$ cat config.mk
export PLATFORM = ihp-sg13g2
export DESIGN_NAME = gray_frame_stats_flat
export DESIGN_NICKNAME = d
export VERILOG_FILES = /design/src/rtl/gray_frame_stats_if.sv /design/src/rtl/gray_frame_stats.sv /design/src/flat_wrapper.sv
export SDC_FILE = /design/constraint.sdc
export NUM_CORES = 1
export LEC_CHECK = 0
export BUFFER_PORTS_ARGS = -buffer_cell sg13g2_buf_1
export CORE_UTILIZATION = 30
export CTS_CLUSTER_SIZE = 6
export DETAILED_ROUTE_END_ITERATION = 12
export PLACE_DENSITY = 0.61
export RECOVER_POWER = 50
export REMOVE_ABC_BUFFERS = 1
export SYNTH_ARGS = -nofsm -noshare
export SYNTH_HDL_FRONTEND = slang
export SYNTH_SLANG_ARGS = --single-unit
export TNS_END_PERCENT = 1
$ cat constraint.sdc
create_clock -name clk -period 2.8 [get_ports clk]
set_input_delay 0.7 -clock clk [delete_from_list [all_inputs] [get_ports clk]]
set_output_delay 0.7 -clock clk [all_outputs]
set_load 0.03 [all_outputs]
$ cat src/rtl/gray_frame_stats_if.sv
// gray_frame_stats_if: pixel stream handshake between a converter and the frame statistics block
interface gray_frame_stats_if #(
    parameter int DW = 32
) ();
    logic          in_valid;
    logic [DW-1:0] in_data;
    logic          in_ready;

    modport master (output in_valid, output in_data, input in_ready);
    modport slave  (input in_valid, input in_data, output in_ready);
endinterface

$ cat src/rtl/gray_frame_stats.sv
// gray_frame_stats: captures one frame of pixels and reports min, max, sum and bright-pixel count
module gray_frame_stats #(
    parameter int IMG_W = 500,
    parameter int IMG_H = 500,
    parameter int DW    = 32
) (
    input  logic             clk,
    input  logic             rst_n,
    input  logic             start,
    input  logic [DW-1:0]    thresh,
    gray_frame_stats_if.slave pix,
    output logic [15:0]      pix_x,
    output logic [15:0]      pix_y,
    output logic             busy,
    output logic             frame_done,
    output logic             stats_valid,
    output logic [DW-1:0]    min_val,
    output logic [DW-1:0]    max_val,
    output logic [DW+17:0]   sum_val,
    output logic [17:0]      bright_cnt
);
    typedef enum logic [1:0] {IDLE, RUN, DONE} state_t;

    state_t          state_q, state_d;
    logic [15:0]     pix_x_q, pix_x_d, pix_y_q, pix_y_d;
    logic            frame_done_q, frame_done_d, stats_valid_q, stats_valid_d;
    logic [DW-1:0]   min_q, min_d, max_q, max_d, thr_q, thr_d;
    logic [DW+17:0]  sum_q, sum_d;
    logic [17:0]     bright_q, bright_d;
    logic            accept, last_x, last_y;

    // next-state and statistics update; only RUN accepts pixels, IDLE arms a fresh frame on start
    always_comb begin
        accept        = pix.in_valid && (state_q == RUN);
        last_x        = pix_x_q == 16'(IMG_W - 1);
        last_y        = pix_y_q == 16'(IMG_H - 1);
        state_d       = state_q;
        pix_x_d       = pix_x_q;
        pix_y_d       = pix_y_q;
        frame_done_d  = 1'b0;
        stats_valid_d = stats_valid_q;
        min_d         = min_q;
        max_d         = max_q;
        sum_d         = sum_q;
        bright_d      = bright_q;
        thr_d         = thr_q;
        case (state_q)
            IDLE: if (start) begin
                state_d       = RUN;
                pix_x_d       = '0;
                pix_y_d       = '0;
                min_d         = '1;
                max_d         = '0;
                sum_d         = '0;
                bright_d      = '0;
                stats_valid_d = 1'b0;
                thr_d         = thresh;
            end
            RUN: if (accept) begin
                min_d    = pix.in_data < min_q ? pix.in_data : min_q;
                max_d    = pix.in_data > max_q ? pix.in_data : max_q;
                sum_d    = sum_q + (DW+18)'(pix.in_data);
                bright_d = bright_q + 18'(pix.in_data >= thr_q);
                pix_x_d  = last_x ? 16'd0 : pix_x_q + 16'd1;
                pix_y_d  = last_x ? (last_y ? 16'd0 : pix_y_q + 16'd1) : pix_y_q;
                if (last_x && last_y) begin
                    state_d       = DONE;
                    frame_done_d  = 1'b1;
                    stats_valid_d = 1'b1;
                end
            end
            DONE: state_d = IDLE;
            default: state_d = IDLE;
        endcase
    end

    // state and statistics registers; reset discards any partial frame
    always_ff @(posedge clk or negedge rst_n) begin
        if (!rst_n) begin
            state_q       <= IDLE;
            pix_x_q       <= '0;
            pix_y_q       <= '0;
            frame_done_q  <= 1'b0;
            stats_valid_q <= 1'b0;
            min_q         <= '1;
            max_q         <= '0;
            sum_q         <= '0;
            bright_q      <= '0;
            thr_q         <= '0;
        end else begin
            state_q       <= state_d;
            pix_x_q       <= pix_x_d;
            pix_y_q       <= pix_y_d;
            frame_done_q  <= frame_done_d;
            stats_valid_q <= stats_valid_d;
            min_q         <= min_d;
            max_q         <= max_d;
            sum_q         <= sum_d;
            bright_q      <= bright_d;
            thr_q         <= thr_d;
        end
    end

    assign pix.in_ready = state_q == RUN;
    assign busy         = state_q == RUN;
    assign pix_x        = pix_x_q;
    assign pix_y        = pix_y_q;
    assign frame_done   = frame_done_q;
    assign stats_valid  = stats_valid_q;
    assign min_val      = min_q;
    assign max_val      = max_q;
    assign sum_val      = sum_q;
    assign bright_cnt   = bright_q;
endmodule
$ cat src/flat_wrapper.sv
// flat-port wrapper written by rule: the top's interface ports become plain ports
module gray_frame_stats_flat 
#(
    parameter int IMG_W = 500,
    parameter int IMG_H = 500,
    parameter int DW    = 32
)
  (clk, rst_n, start, thresh, pix_x, pix_y, busy, frame_done, stats_valid, min_val, max_val, sum_val, bright_cnt, pix_in_valid, pix_in_data, pix_in_ready);
  gray_frame_stats_if #(.DW(DW)) pix_i ();
  input  logic clk;
  input  logic rst_n;
  input  logic start;
  input  logic [DW-1:0] thresh;
  output logic [15:0] pix_x;
  output logic [15:0] pix_y;
  output logic busy;
  output logic frame_done;
  output logic stats_valid;
  output logic [DW-1:0] min_val;
  output logic [DW-1:0] max_val;
  output logic [DW+17:0] sum_val;
  output logic [17:0] bright_cnt;
  input wire logic [$bits(pix_i.in_valid)-1:0] pix_in_valid;
  input wire logic [$bits(pix_i.in_data)-1:0] pix_in_data;
  output wire logic [$bits(pix_i.in_ready)-1:0] pix_in_ready;
  assign pix_i.in_valid = pix_in_valid;
  assign pix_i.in_data = pix_in_data;
  assign pix_in_ready = pix_i.in_ready;
  gray_frame_stats #(.IMG_W(IMG_W), .IMG_H(IMG_H), .DW(DW)) u_core (.clk(clk), .rst_n(rst_n), .start(start), .thresh(thresh), .pix(pix_i), .pix_x(pix_x), .pix_y(pix_y), .busy(busy), .frame_done(frame_done), .stats_valid(stats_valid), .min_val(min_val), .max_val(max_val), .sum_val(sum_val), .bright_cnt(bright_cnt));
endmodule
Yosys cells after proc, flatten, opt, wreduce, memory -nomap -nowiden
Cells that the tools add are included.
{"block": "totals", "ff_bits": 200, "output_inout_bits": 168, "wordCells": 70}
{"block": "op_classes", "addsub": 4, "n_lt_le_gt_ge": 3, "eq_ne": 9, "n_mux": 33, "reduce_logical": 11}
{"cell": "$mux W32", "count": 6}
{"cell": "$pmux W32 S2", "count": 2}
{"cell": "$mux W50", "count": 2}
{"cell": "$pmux W50 S2", "count": 1}
{"cell": "$mux W16", "count": 6}
{"cell": "$pmux W16 S2", "count": 2}
{"cell": "$add A50 B32 Y50", "count": 1}
{"cell": "$mux W18", "count": 2}
{"cell": "$pmux W18 S2", "count": 1}
{"cell": "$add A16 B1 Y16 const B", "count": 2}
{"cell": "$eq A16 B9 Y1 const B", "count": 2}
{"cell": "$ge A32 B32 Y1", "count": 1}
{"cell": "$gt A32 B32 Y1", "count": 1}
{"cell": "$lt A32 B32 Y1", "count": 1}
{"cell": "$add A18 B1 Y18", "count": 1}
{"cell": "$reduce_and A4 Y1", "count": 4}
{"cell": "$ne A2 B1 Y1 const B", "count": 5}
{"cell": "$mux W1", "count": 6}
{"cell": "$mux W2", "count": 3}
{"cell": "$reduce_and A3 Y1", "count": 2}
{"cell": "$pmux W2 S2", "count": 1}
{"cell": "$eq A2 B1 Y1 const B", "count": 1}
{"cell": "$logic_and A1 B1 Y1", "count": 2}
{"cell": "$logic_not A2 Y1", "count": 1}
{"cell": "4 further kinds", "count": 4}

Depth between registers and ports, before layout
Gate-level depths: netlist (run 1).
{"block": "logic_depth", "depth_word": 5, "mapped_depth": 17, "ltp_nobuf": 12}

Least setup slack after synthesis (run 1)
No wires, ideal clock.
{"block": "synth_timing", "path_type": "input-to-reg", "from": "input port pix_in_data[0]", "to": "register u_core.sum_q[42], in the netlist u_core.sum_val[42]", "t_arrival_ns": 2.727, "setup_slack_ns": -0.047, "path_stages": 16, "n_path_buf": 4, "cell_sequence": "buf_16 nand3_1 a221oi_1 o21ai_1 buf_4 a221oi_1 buf_4 o21ai_1 a221oi_1 or3_1 a221oi_1 buf_4 nor4_2 nand4_1 xor2_1 nor2_2"}
{"block": "synth_via", "elab_chain_len": 3}
{"item": "from (decl)", "line_no": "flat_wrapper.sv:24", "rtl": "input wire logic [$bits(pix_i.in_data)-1:0] pix_in_data;"}
{"item": "$add A50 B32 Y50", "line_no": "gray_frame_stats.sv:62", "rtl": "sum_d = sum_q + (DW+18)'(pix.in_data);"}
{"item": "$mux W50", "line_no": "gray_frame_stats.sv:59", "rtl": "RUN: if (accept) begin"}
{"item": "$pmux W50 S2", "line_no": "gray_frame_stats.sv:47", "rtl": "case (state_q)"}
{"item": "to (signal assigned)", "line_no": "gray_frame_stats.sv:98", "rtl": "sum_q <= sum_d;"}
{"item": "to (decl)", "line_no": "gray_frame_stats.sv:28", "rtl": "logic [DW+17:0] sum_q, sum_d;"}
Every way passes these cells. The select of a mux whose other input is x is not followed.
A chain may end at the register's enable or synchronous reset.

Worst setup path in the final report (run 1)
{"block": "layout_timing", "from": "input port pix_in_data[0]", "to": "register u_core.sum_q[46], in the netlist u_core.sum_val[46]"}
The elaborated chain is that of the path after synthesis.

==> reports/results.md, run 1 <==
| Step | Result | Reported |
|:---|:---|:---|
| timing | Slew of the pin with the lowest slew margin | 0.3710 ns |
| timing | Final critical-path share of the clock period | 0.9649 |
| logic synthesis | Post-Syn Area | 23300 sq um |
| routing | Pre-Repair DR Iteration Count | 5 |
| layout | Fraction of final layout cells with drive strength greater than 1 | 0.05263 |
| critical path | Worst Setup Path Type | in2reg |
| power | Sequential fraction of design power | 0.417 |
| run | Number of violations of the max-capacitance limit | 0 |
| routing | Number of remaining DRC errors | 0 |
| global routing | First-pass GRT wire length | 95190 um |
| power | Power per Cell Area | 463.6 nW/um^2 |
| power | Static leakage | 3.160 uW |
| power | Sw Pwr | 4283 uW |
| timing | Count of endpoints failing hold in the final timing report | 0 |
| global routing | Antenna violations before repair | 0 |
| logic synthesis | Part of the Yosys area used for sequential elements | 0.4206 |
| clock tree | Count of H-tree levels built during CTS | 5 |
| timing | Final worst path period need | 2.702 ns |
| timing | WHS | 0.3065 ns |
| power | Clk pwr share | 0.273 |
| clock tree | Clk slew on worst S/H paths | 0.02 ns |
| critical path | Critical path required time | 2.97 ns |
| layout | Count of nets after finishing | 2133 |
| critical path | Nature of the critical path startpoint | input pin |
| place | Number of port buffers | 235 |
| floorplanning | Die Span X | 313.7 um |
| logic synthesis | Synthesized-area fraction occupied by ao, oa, aoi and oai cells | 0.1754 |
| logic synthesis | Post-synthesis simple-gate area fraction | 0.2395 |
| logic synthesis | Instance count of the mapped netlist | 1639 |
| clock tree | Maximum count of clock buffers along a single path | 3 |
| logic synthesis | Xor-xnor portion of the synthesized cell area | 0.06106 |
| floorplanning | Total core area | 76820 sq um |
| critical path | Most repeated library cell on the critical path | a221oi_1 |
| logic synthesis | Post-Synthesis Mean Instance Area | 14.22 sq um |
| layout | Area used by sequential logic in the layout | 9798 sq um |
| timing | Peak clock frequency supported by timing | 370.1 MHz |
| global routing | Overall global routing resource usage | 0.08383 |
| layout | Multi-input logic area | 11670 sq um |
| power | Internal power component | 8965 uW |
| global routing | Pin count of the biggest net entering global routing | 17 |
| critical path | Setup crit end kind | flip-flop |
| routing | Number of DRC markers in iteration 0 | 683 |
| layout | Antenna cells | 0 |
| floorplanning | TAP cells | 0 |
| clock tree | Clock tree from TritonCTS | built |
| timing | Setup-failing EPs final | 0 |
| clock tree | TritonCTS Sinks | 200 |
| floorplanning | Full die area | 98400 sq um |
| logic synthesis | Number of synthesized register bits | 200 |
| place | Post-DP HPWL | 51700 um |
| floorplanning | Initial standard-cell utilization of the core | 0.3033 |
| critical path | Delay of the slowest cell on the worst path | 0.24 ns |
| power | Combinational share of power | 0.309 |
| run status | Status | complete, but fails checks |
| power | Max rail drop VDD | 7.165 mV |
| logic synthesis | Multiplexer fraction of the synthesized cell area | 0.02259 |
| logic synthesis | Combinational family with the most area after synthesis | simple AND/OR/NAND/NOR gates |
| layout | Post-Layout Inst Area | 28580 sq um |
| routing | Via density per instance | 6.241 |
| floorplanning | Number of ports placed on the die boundary | 236 |
| layout | Signed area change from the synthesized netlist to the final layout | 22.69% |
| run status | Failing checks | fanout limit |
| routing | Drt total wl | 63600 um |
| critical path | Critical Path AT | 2.87 ns |
| timing | Slew HR | 0.8520 |
| place | Final weighted congestion in routability-driven placement | 0.5396 |
| clock tree | Number of buffers created by CTS | 49 |
| clock tree | CTS Root Buffer Type | buf_16 |
| layout | Filler Cell Count | 4965 |
| hold path | Worst Hold Class | reg2reg |
| routing | Post-detailed-route count of antenna-violating nets | 0 |
| critical path | Worst-path maximum fanout | 5 |
| global routing | Via count of the first global-routing pass | 12971 |
| timing | Max Transition Viols Final | 0 |
| timing | Fin Clk Skew | 0.007570 ns |
| place | Total cell area at the placement stage | 26140 sq um |
| logic synthesis | Count of distinct cell types in the synthesized netlist | 35 |
| critical path | Cell with the biggest individual delay on the critical path | a221oi_1 |
| global routing | Sum of overflow across all layers after global routing | 0 |
| timing | RSZ-0062 raised after global routing | yes |
| routing | Wirelength per Cell | 30.71 um |
| critical path | Buf+Inv Stages, Crit Path | 5 |
| critical path | Kind of cell with the highest combined delay on the critical path | compound AO/OA/AOI/OAI gates |
| power | Switching share of total power | 0.3232 |
| logic synthesis | Count of warnings emitted by yosys | 1 |
| critical path | Critical path, cell by cell | buf_16 > nand3_1 > a221oi_1 > o21ai_1 > a221oi_1 > buf_2 > o21ai_1 > buf_4 > a221oi_1 > or3_1 > a221oi_1 > buf_2 > nor4_2 > buf_2 > nand4_1 > xor2_1 > nor2_2 |
| timing | Pins over their fanout limit | 1 |
| floorplanning | Floorplan row count | 73 |
| floorplanning | Overall die height | 313.7 um |
| routing | Vias after detailed routing | 12925 |
| clock tree | Clock latency reported for the late side of the worst-skew pair | 0.30 ns |
==> flip-flops by register name (all words and copies together) (netlist names), 2 cells and up <==
name               count
u_core.thr_q          32
u_core.sum_val        50
u_core.pix_x          16
u_core.state_q         2
u_core.min_val        32
u_core.pix_y          16
u_core.max_val        32
u_core.bright_cnt     18
==> metrics by stage <==
step                std cells  worst slack [ns]    util  power (uW)  setup TNS, ns
finish                   2071           0.09831  0.3721       13250              0
global route             2071          -0.08175  0.3721       13910        -0.4872
CTS                      2063          -0.03726  0.3699       13270       -0.03726
detailed placement       2006           -0.4106  0.3403        9620         -22.97
global placement         2006           -0.3604  0.3403        9529         -18.05
floorplan                1503           -0.9900       -        7863         -26.46
==> logic make-up (layout without fill, tap and decap cells) <==
logic type / count (synthesis) / in the layout
XOR/XNOR: 98 / 98
multiplexers: 29 / 29
buffers and inverters: 275 / 707
AO/OA/AOI/OAI: 399 / 399
flip-flops: 200 / 200
AND/OR/NAND/NOR: 638 / 638
==> power groups by stage <==
stage / Combinational (uW) / Clock, uW / Sequential (uW)
detailed placement: 4070 / 0 / 5550
global placement: 4010 / 0 / 5520
finish: 4100 / 3620 / 5530
CTS: 4090 / 3650 / 5530
floorplan: 2000 / 0 / 5870
global route: 4500 / 3780 / 5630
==> cell usage after synthesis (all sizes together) <==
library cell / n / area share
nor3: 48 / 0.019
nand2b: 32 / 0.012
a22oi: 58 / 0.027
xnor2: 54 / 0.034
nand4: 31 / 0.014
nor2: 155 / 0.049
dfrbpq: 200 / 0.42
nand3: 52 / 0.020
a21o: 64 / 0.035
a21oi: 90 / 0.035
mux2: 29 / 0.023
and3: 14 / 0.0076
buf: 136 / 0.048
nand2: 152 / 0.048
nor4: 24 / 0.012
xor2: 44 / 0.027
or3: 9 / 0.0050
and2: 46 / 0.018
and4: 6 / 0.0037
o21ai: 163 / 0.063
or4: 13 / 0.0082
inv: 139 / 0.032
or2: 22 / 0.0086
a221oi: 24 / 0.015
nor2b: 25 / 0.0097
nand3b: 9 / 0.0049
==> final timing paths <==
check	endpoint	startpoint	depth (start not counted)	slack (ns)
setup / recovery	u_core.sum_val[46]	pix_in_data[0]	17	0.1
hold / removal	u_core.min_val[15]	u_core.min_val[15]	1	0.31
setup reg to reg	u_core.sum_val[46]	u_core.sum_val[0]	16	0.27
hold reg to reg	u_core.min_val[15]	u_core.min_val[15]	1	0.31
max in group asynchronous	u_core.thr_q[9]	rst_n	5	0.95
min in group asynchronous	u_core.sum_val[48]	rst_n	1	0.76
==> layout make-up <==
cell class                 instances  area share
timing repair buffer             511      0.1430
clock buffer                      49     0.07776
multi-input combinational       1164      0.4084
clock inverter                     8    0.001523
inverter                         139     0.02653
sequential                       200      0.3428
==> cells in the final DEF, fill, tap and decap left out, types with 2 or more instances in the layout <==
master    instances
a21o_1           64
xor2_1           44
inv_1           146
or4_1            12
nor2b_1          25
buf_16           50
nor3_1           47
mux2_1           29
buf_1           465
nor2_1          152
o21ai_1         163
nand2_1         152
nor2_2            3
dfrbpq_1        200
buf_2            24
xnor2_1          54
and2_1           46
buf_8            16
nand3b_1          9
a221oi_1         24
or3_1             8
a22oi_1          58
buf_4             5
nand2b_1         32
or2_1            22
nor4_1           19
nand3_1          52
and4_1            6
nand4_1          31
nor4_2            5
and3_1           14
a21oi_1          88
a21oi_2           2
==> repair_timing <==
action | in CTS | in global routing
setup buffers | 0 | 8
resized for setup | 1 | 21
hold buffers | 0 | 0
setup endpoints to repair | 35 | 63
pin swaps | 1 | 19
==> layer usage <==
layer   global-route usage  vias to the layer above  wire [um]
Metal3              0.1410                      301      29830
Metal4           0.0007793                        0       1566
Metal5                   0                        -          0
Metal2              0.1985                     6048      32200
Metal1                   -                     6576          -
Power figures use the tool's default switching activity.
==> inputs of run 2 (changes only) <==
--- a/config.mk
+++ b/config.mk
@@ -9,10 +9,10 @@
 export CORE_UTILIZATION = 30
 export CTS_CLUSTER_SIZE = 6
 export DETAILED_ROUTE_END_ITERATION = 12
+export MAX_ROUTING_LAYER = Metal4
 export PLACE_DENSITY = 0.61
 export RECOVER_POWER = 50
 export REMOVE_ABC_BUFFERS = 1
 export SYNTH_ARGS = -nofsm -noshare
 export SYNTH_HDL_FRONTEND = slang
 export SYNTH_SLANG_ARGS = --single-unit
-export TNS_END_PERCENT = 1
==> reports/results.md, run 2 (synthesized netlist as in run 1, its figures left out) <==
| Step | Result | Reported |
|:---|:---|:---|
| run status | Status | complete, but fails checks |
| run status | Failing checks | fanout limit |
| floorplanning | Floorplan row count | 73 |
| global routing | Via count of the first global-routing pass | 13075 |
| hold path | Worst min-delay path startpoint | u_core.min_val[15] |
| place | Final weighted congestion in routability-driven placement | 0.6737 |
| critical path | Critical Path AT | 2.88 ns |
| routing | Wirelength per Cell | 30.71 um |
| critical path | Critical path required time | 2.97 ns |
| clock tree | Number of hold buffers added after cts | 0 |
| critical path | Internal reg-to-reg setup slack | 0.26 ns |
| clock tree | TritonCTS Sinks | 200 |
| timing | Pins over their fanout limit | 1 |
| timing | Final worst path period need | 2.709 ns |
| layout | Post-Layout Inst Area | 28630 sq um |
| critical path | Endpoint of the worst-slack reg-to-reg timing path | u_core.sum_val[46] |
| routing | Vias after detailed routing | 12951 |
| timing | RSZ-0062 raised after global routing | yes |
| clock tree | Maximum count of clock buffers along a single path | 3 |
| run | Number of violations of the max-capacitance limit | 0 |
| timing | Post-route setup TNS | 0 ns |
| routing | Via density per instance | 6.244 |
| place | Post-DP HPWL | 51700 um |
| place | Total cell area at the placement stage | 26140 sq um |
| layout | Most common cell after layout, fill and taps aside | buf_1 |
| timing | Final critical-path share of the clock period | 0.9676 |
| global routing | Antenna violations before repair | 0 |
| power | Power per Cell Area | 463.8 nW/um^2 |
| routing | Post-detailed-route count of antenna-violating nets | 0 |
| global routing | Sum of overflow across all layers after global routing | 0 |
| clock tree | Clock tree from TritonCTS | built |
| clock tree | Clock latency reported for the late side of the worst-skew pair | 0.30 ns |
| floorplanning | Number of ports placed on the die boundary | 236 |
| timing | Max Transition Viols Final | 0 |
| layout | Filler Cell Count | 4960 |
| global routing | First-pass GRT wire length | 95440 um |
| layout | Max reg flops | 50 |
| critical path | Most repeated library cell on the critical path | a221oi_1 |
| floorplanning | Die Span X | 313.7 um |
| floorplanning | Total core area | 76820 sq um |
| place | Number of port buffers | 235 |
| hold path | Endpoint of the worst hold-timing path | u_core.min_val[15] |
| global routing | Overall global routing resource usage | 0.1157 |
| timing | Fin Clk Skew | 0.006365 ns |
| timing | Count of endpoints failing hold in the final timing report | 0 |
| place | Worst setup timing slack at the placement stage | -0.4106 ns |
| floorplanning | TAP cells | 0 |
| layout | Multi-input logic area | 11690 sq um |
| timing | Setup-failing EPs final | 0 |
| clock tree | Clk slew on worst S/H paths | 0.02 ns |
| floorplanning | Overall die height | 313.7 um |
| critical path | Buf+Inv Stages, Crit Path | 5 |
| critical path | Critical path launch point | pix_in_data[0] |
| critical path | Startpoint of the lowest-slack register-to-register path | u_core.sum_val[0] |
| layout | Signed area change from the synthesized netlist to the final layout | 22.86% |
| routing | Number of remaining DRC errors | 0 |
| critical path | Critical path, cell by cell | buf_16 > nand3_1 > a221oi_1 > o21ai_1 > a221oi_1 > buf_2 > o21ai_1 > buf_4 > a221oi_1 > or3_1 > a221oi_1 > buf_2 > nor4_2 > buf_2 > nand4_1 > xor2_1 > nor2_2 |
| power | Max rail drop VDD | 7.144 mV |
| hold path | Hold Path Depth | 1 |
| timing | Smallest setup slack after layout | 0.09070 ns |
| layout | Count of nets after finishing | 2136 |
| clock tree | Count of H-tree levels built during CTS | 5 |
| clock tree | CTS Root Buffer Type | buf_16 |
| critical path | Worst Setup Path Type | in2reg |
| critical path | Delay of the slowest cell on the worst path | 0.26 ns |
| timing | Peak clock frequency supported by timing | 369.1 MHz |
| routing | Number of DRC markers in iteration 0 | 683 |
| critical path | Worst R2R Path Depth | 16 |
| critical path | Worst-path maximum fanout | 5 |
| routing | Pre-Repair DR Iteration Count | 7 |
| global routing | Pin count of the biggest net entering global routing | 17 |
| layout | Fraction of final layout cells with drive strength greater than 1 | 0.05400 |
| timing | Slew of the pin with the lowest slew margin | 0.3730 ns |
| critical path | Cell with the biggest individual delay on the critical path | a221oi_1 |
| floorplanning | Full die area | 98400 sq um |
| critical path | Kind of cell with the highest combined delay on the critical path | compound AO/OA/AOI/OAI gates |
| clock tree | Number of buffers created by CTS | 49 |
| layout | Commonest cells after routing, fill and taps aside | 467 x buf_1, 200 x dfrbpq_1, 163 x o21ai_1 |
| power | Static leakage | 3.159 uW |
| floorplanning | Initial standard-cell utilization of the core | 0.3033 |
| layout | Antenna cells | 0 |
| critical path | Nature of the critical path startpoint | input pin |
| critical path | Setup crit end kind | flip-flop |
| hold path | Worst Hold Class | reg2reg |
| routing | Drt total wl | 63700 um |
| timing | Slew HR | 0.8513 |
| layout | Area used by sequential logic in the layout | 9798 sq um |
[run 2: layout make-up]
cell class / instances / share of cell area
multi-input combinational: 1164 / 0.4085
sequential: 200 / 0.3423
timing repair buffer: 514 / 0.1436
clock buffer: 49 / 0.07764
inverter: 139 / 0.02643
clock inverter: 8 / 0.001521
[run 2: how the worst max path moves through the flow]
stage	to	slack, ns	cells after the start
after detailed placement	u_core.min_val[18]	-0.41	17
after CTS	u_core.sum_val[32]	0.002	17
after global routing	u_core.sum_val[48]	-0.08	18
after floorplan	u_core.pix_y[15]	-0.99	9
after global placement	u_core.min_val[0]	-0.36	17
final	u_core.sum_val[46]	0.09	17
[run 2: repair_timing]
item / 4_1_cts / 5_1_grt
pin swaps: 2 / 22
setup endpoints to repair: 35 / 62
setup buffers: 2 / 9
gates resized for setup: 1 / 23
[run 2: metal layers]
layer | GRT usage | routed length [um]
Metal5 | - | 0
Metal4 | 0.001515 | 1805
Metal3 | 0.1414 | 29970
Metal2 | 0.1975 | 31920
[run 2: worst reg2reg max path: stages, from the launching register on]
cell and delay [ns]:
dfrbpq_1 0.24, nand3_1 0.13, a221oi_1 0.26, o21ai_1 0.16
a221oi_1 0.17, buf_2 0.13, o21ai_1 0.08, buf_4 0.10
a221oi_1 0.16, or3_1 0.15, a221oi_1 0.07, buf_2 0.12
nor4_2 0.14, buf_2 0.16, nand4_1 0.16, xor2_1 0.14
nor2_2 0.05
[run 2: where the power goes]
group          total, uW  switching (uW)  internal [uW]
sequential          5530             638           4890
clock               3630            1080           2550
combinational       4120            2580           1540
total              13300            4300           8980
[run 2: per-stage QoR]
| step | cells | hold WS [ns] | utilization | total power (uW) |
|---|---|---|---|---|
| 6_report | 2074 | 0.3071 | 0.3726 | 13280 |
| 5_1_grt | 2074 | 0.3186 | 0.3726 | 13930 |
| 4_1_cts | 2065 | 0.3083 | 0.3701 | 13270 |
| 3_5_place_dp | 2006 | 0.3016 | 0.3403 | 9620 |
| 3_3_place_gp | 2006 | 0.2981 | 0.3403 | 9529 |
| 2_1_floorplan | 1503 | 0.2893 | - | 7863 |
==> inputs of run 3 (changes only) <==
--- a/config.mk
+++ b/config.mk
@@ -6,6 +6,7 @@
 export NUM_CORES = 1
 export LEC_CHECK = 0
 export BUFFER_PORTS_ARGS = -buffer_cell sg13g2_buf_1
+export CORE_ASPECT_RATIO = 1.5
 export CORE_UTILIZATION = 30
 export CTS_CLUSTER_SIZE = 6
 export DETAILED_ROUTE_END_ITERATION = 12
==> reports/results.md, run 3 (synthesized netlist as in run 1, its figures left out) <==
| Step | Result | Reported |
|:---|:---|:---|
| clock tree | Clk slew on worst S/H paths | 0.02 ns |
| layout | Signed area change from the synthesized netlist to the final layout | 22.43% |
| routing | Via density per instance | 6.183 |
| timing | RSZ-0062 raised after global routing | no |
| layout | Post-Layout Inst Area | 28520 sq um |
| critical path | Delay of the slowest cell on the worst path | 0.20 ns |
| critical path | Nature of the critical path startpoint | input pin |
| clock tree | Count of H-tree levels built during CTS | 5 |
| hold path | Worst min-delay path startpoint | u_core.sum_val[28] |
| layout | Most common cell after layout, fill and taps aside | buf_1 |
| global routing | Pin count of the biggest net entering global routing | 17 |
| critical path | Most repeated library cell on the critical path | buf_1 |
| routing | Number of remaining DRC errors | 0 |
| layout | Max reg flops | 50 |
| clock tree | Maximum count of clock buffers along a single path | 3 |
| critical path | Worst-path maximum fanout | 6 |
| timing | Max Transition Viols Final | 0 |
| run | Number of violations of the max-capacitance limit | 0 |
| timing | Peak clock frequency supported by timing | 375.6 MHz |
| critical path | Setup crit end kind | flip-flop |
| place | Number of port buffers | 235 |
| layout | Antenna cells | 0 |
| power | Sequential fraction of design power | 0.417 |
| timing | Setup-failing EPs final | 0 |
| power | Switching share of total power | 0.3195 |
| critical path | Critical path required time | 2.98 ns |
| critical path | Critical path, cell by cell | buf_1 > buf_1 > buf_1 > nand2b_1 > nand4_1 > nor3_1 > nand4_1 > buf_1 > nor3_1 > a221oi_1 > a221oi_1 > buf_1 > and2_1 > buf_2 > buf_2 > a22oi_1 > inv_1 |
| routing | Number of DRC markers in iteration 0 | 667 |
| floorplanning | TAP cells | 0 |
| place | Total cell area at the placement stage | 26170 sq um |
| critical path | Startpoint of the lowest-slack register-to-register path | u_core.sum_val[0] |
| clock tree | Clock latency reported for the late side of the worst-skew pair | 0.30 ns |
| floorplanning | Die Span X | 262.5 um |
| clock tree | Number of buffers created by CTS | 49 |
| floorplanning | Overall die height | 376.3 um |
| place | Post-DP HPWL | 51010 um |
| timing | Final critical-path share of the clock period | 0.9508 |
| floorplanning | Full die area | 98800 sq um |
| power | Internal power component | 8961 uW |
| clock tree | TritonCTS Sinks | 200 |
| layout | Count of nets after finishing | 2140 |
| timing | Pins over their fanout limit | 1 |
| floorplanning | Total core area | 76380 sq um |
| critical path | Critical Path AT | 2.84 ns |
| critical path | Critical path launch point | pix_in_data[21] |
| routing | Pre-Repair DR Iteration Count | 4 |
| timing | Fin Clk Skew | 0.008539 ns |
| floorplanning | Floorplan row count | 89 |
| global routing | First-pass GRT wire length | 94280 um |
| global routing | Overall global routing resource usage | 0.1139 |
| timing | Final worst path period need | 2.662 ns |
| run status | Failing checks | fanout limit |
| routing | Post-detailed-route count of antenna-violating nets | 0 |
| routing | Drt total wl | 62770 um |
| timing | Slew HR | 0.8597 |
| power | Power per Cell Area | 461.8 nW/um^2 |
| power | Combinational share of power | 0.308 |
| run status | Status | complete, but fails checks |
| timing | WHS | 0.3114 ns |
| global routing | Antenna violations before repair | 0 |
| layout | Commonest cells after routing, fill and taps aside | 469 x buf_1, 200 x dfrbpq_1, 163 x o21ai_1 |
| place | Final weighted congestion in routability-driven placement | 0.6683 |
| power | Static leakage | 3.130 uW |
| critical path | Cell with the biggest individual delay on the critical path | a221oi_1 |
| clock tree | Clock tree from TritonCTS | built |
| hold path | Worst Hold Class | reg2reg |
| routing | Wirelength per Cell | 30.21 um |
| floorplanning | Number of ports placed on the die boundary | 236 |
| critical path | Worst Setup Path Type | in2reg |
| layout | Fraction of final layout cells with drive strength greater than 1 | 0.05294 |
| power | Sw Pwr | 4208 uW |
| floorplanning | Initial standard-cell utilization of the core | 0.3050 |
| routing | Vias after detailed routing | 12848 |
| global routing | Sum of overflow across all layers after global routing | 0 |
| global routing | Via count of the first global-routing pass | 12976 |
| clock tree | CTS Root Buffer Type | buf_16 |
| timing | Count of endpoints failing hold in the final timing report | 0 |
| power | Max rail drop VDD | 5.733 mV |
| power | Clk pwr share | 0.275 |
| critical path | Kind of cell with the highest combined delay on the critical path | buffers and inverters |
| timing | Slew of the pin with the lowest slew margin | 0.3517 ns |
| critical path | Buf+Inv Stages, Crit Path | 8 |
## run 3: cell count changes in the layout (fill, tap and decap cells not counted), sizes merged
cell and delta:
buf +4
## run 3: path summary, 6_finish.rpt
path	slack [ns]	cells after the start	endpoint
setup reg to reg	0.40	16	u_core.sum_val[44]
setup / recovery	0.14	17	u_core.max_val[2]
hold reg to reg	0.31	2	u_core.sum_val[28]
max in group asynchronous	1.10	4	u_core.sum_val[9]
min in group asynchronous	0.88	1	u_core.sum_val[37]
hold / removal	0.31	2	u_core.sum_val[28]
## run 3: power groups by stage
| stage | combinational, uW | clock (uW) | sequential [uW] |
|---|---|---|---|
| 2_1_floorplan | 2000 | 0 | 5870 |
| 3_3_place_gp | 3980 | 0 | 5500 |
| 3_5_place_dp | 4050 | 0 | 5520 |
| 4_1_cts | 4060 | 3660 | 5500 |
| 5_1_grt | 4460 | 3800 | 5600 |
| 6_report | 4050 | 3630 | 5490 |
## run 3: cell type report
class / instances / area (sq um)
repair buffers: 518 / 4044
flip-flops and latches: 200 / 9798
fillers: 4963 / 47860
inverters: 139 / 756.6
multi-input cells: 1164 / 11660
clock inverters: 8 / 43.55
clock buffers: 49 / 2223
## run 3: metrics by stage
stage                     power (uW)  utilization  setup WS, ns  instances  setup TNS [ns]
after global placement          9478       0.3426       -0.2313       2013          -15.81
after floorplan                 7863            -       -0.9900       1503          -26.46
after detailed placement        9567       0.3426       -0.2709       2013          -18.46
after global routing           13850       0.3734      0.004918       2078               0
final                          13170       0.3734        0.1377       2078               0
after CTS                      13220       0.3723       0.06694       2070               0
## run 3: what timing repair did
item,in CTS,in global routing
hold buffers,0,0
endpoints found under the setup margin,0,72
setup buffers,0,9
gates resized for setup,0,10
## run 3: worst min-delay path: stages (launching register included)
cell and delay (ns):
dfrbpq_1 0.19, nand2_1 0.04, nand2_1 0.04
## run 3: metal layers
layer	global-route usage	wire [um]	up-vias
Metal1	-	-	6583
Metal2	0.1941	31030	5897
Metal3	0.1397	29800	368
Metal4	0.001335	1937	0
Metal5	-	0	-
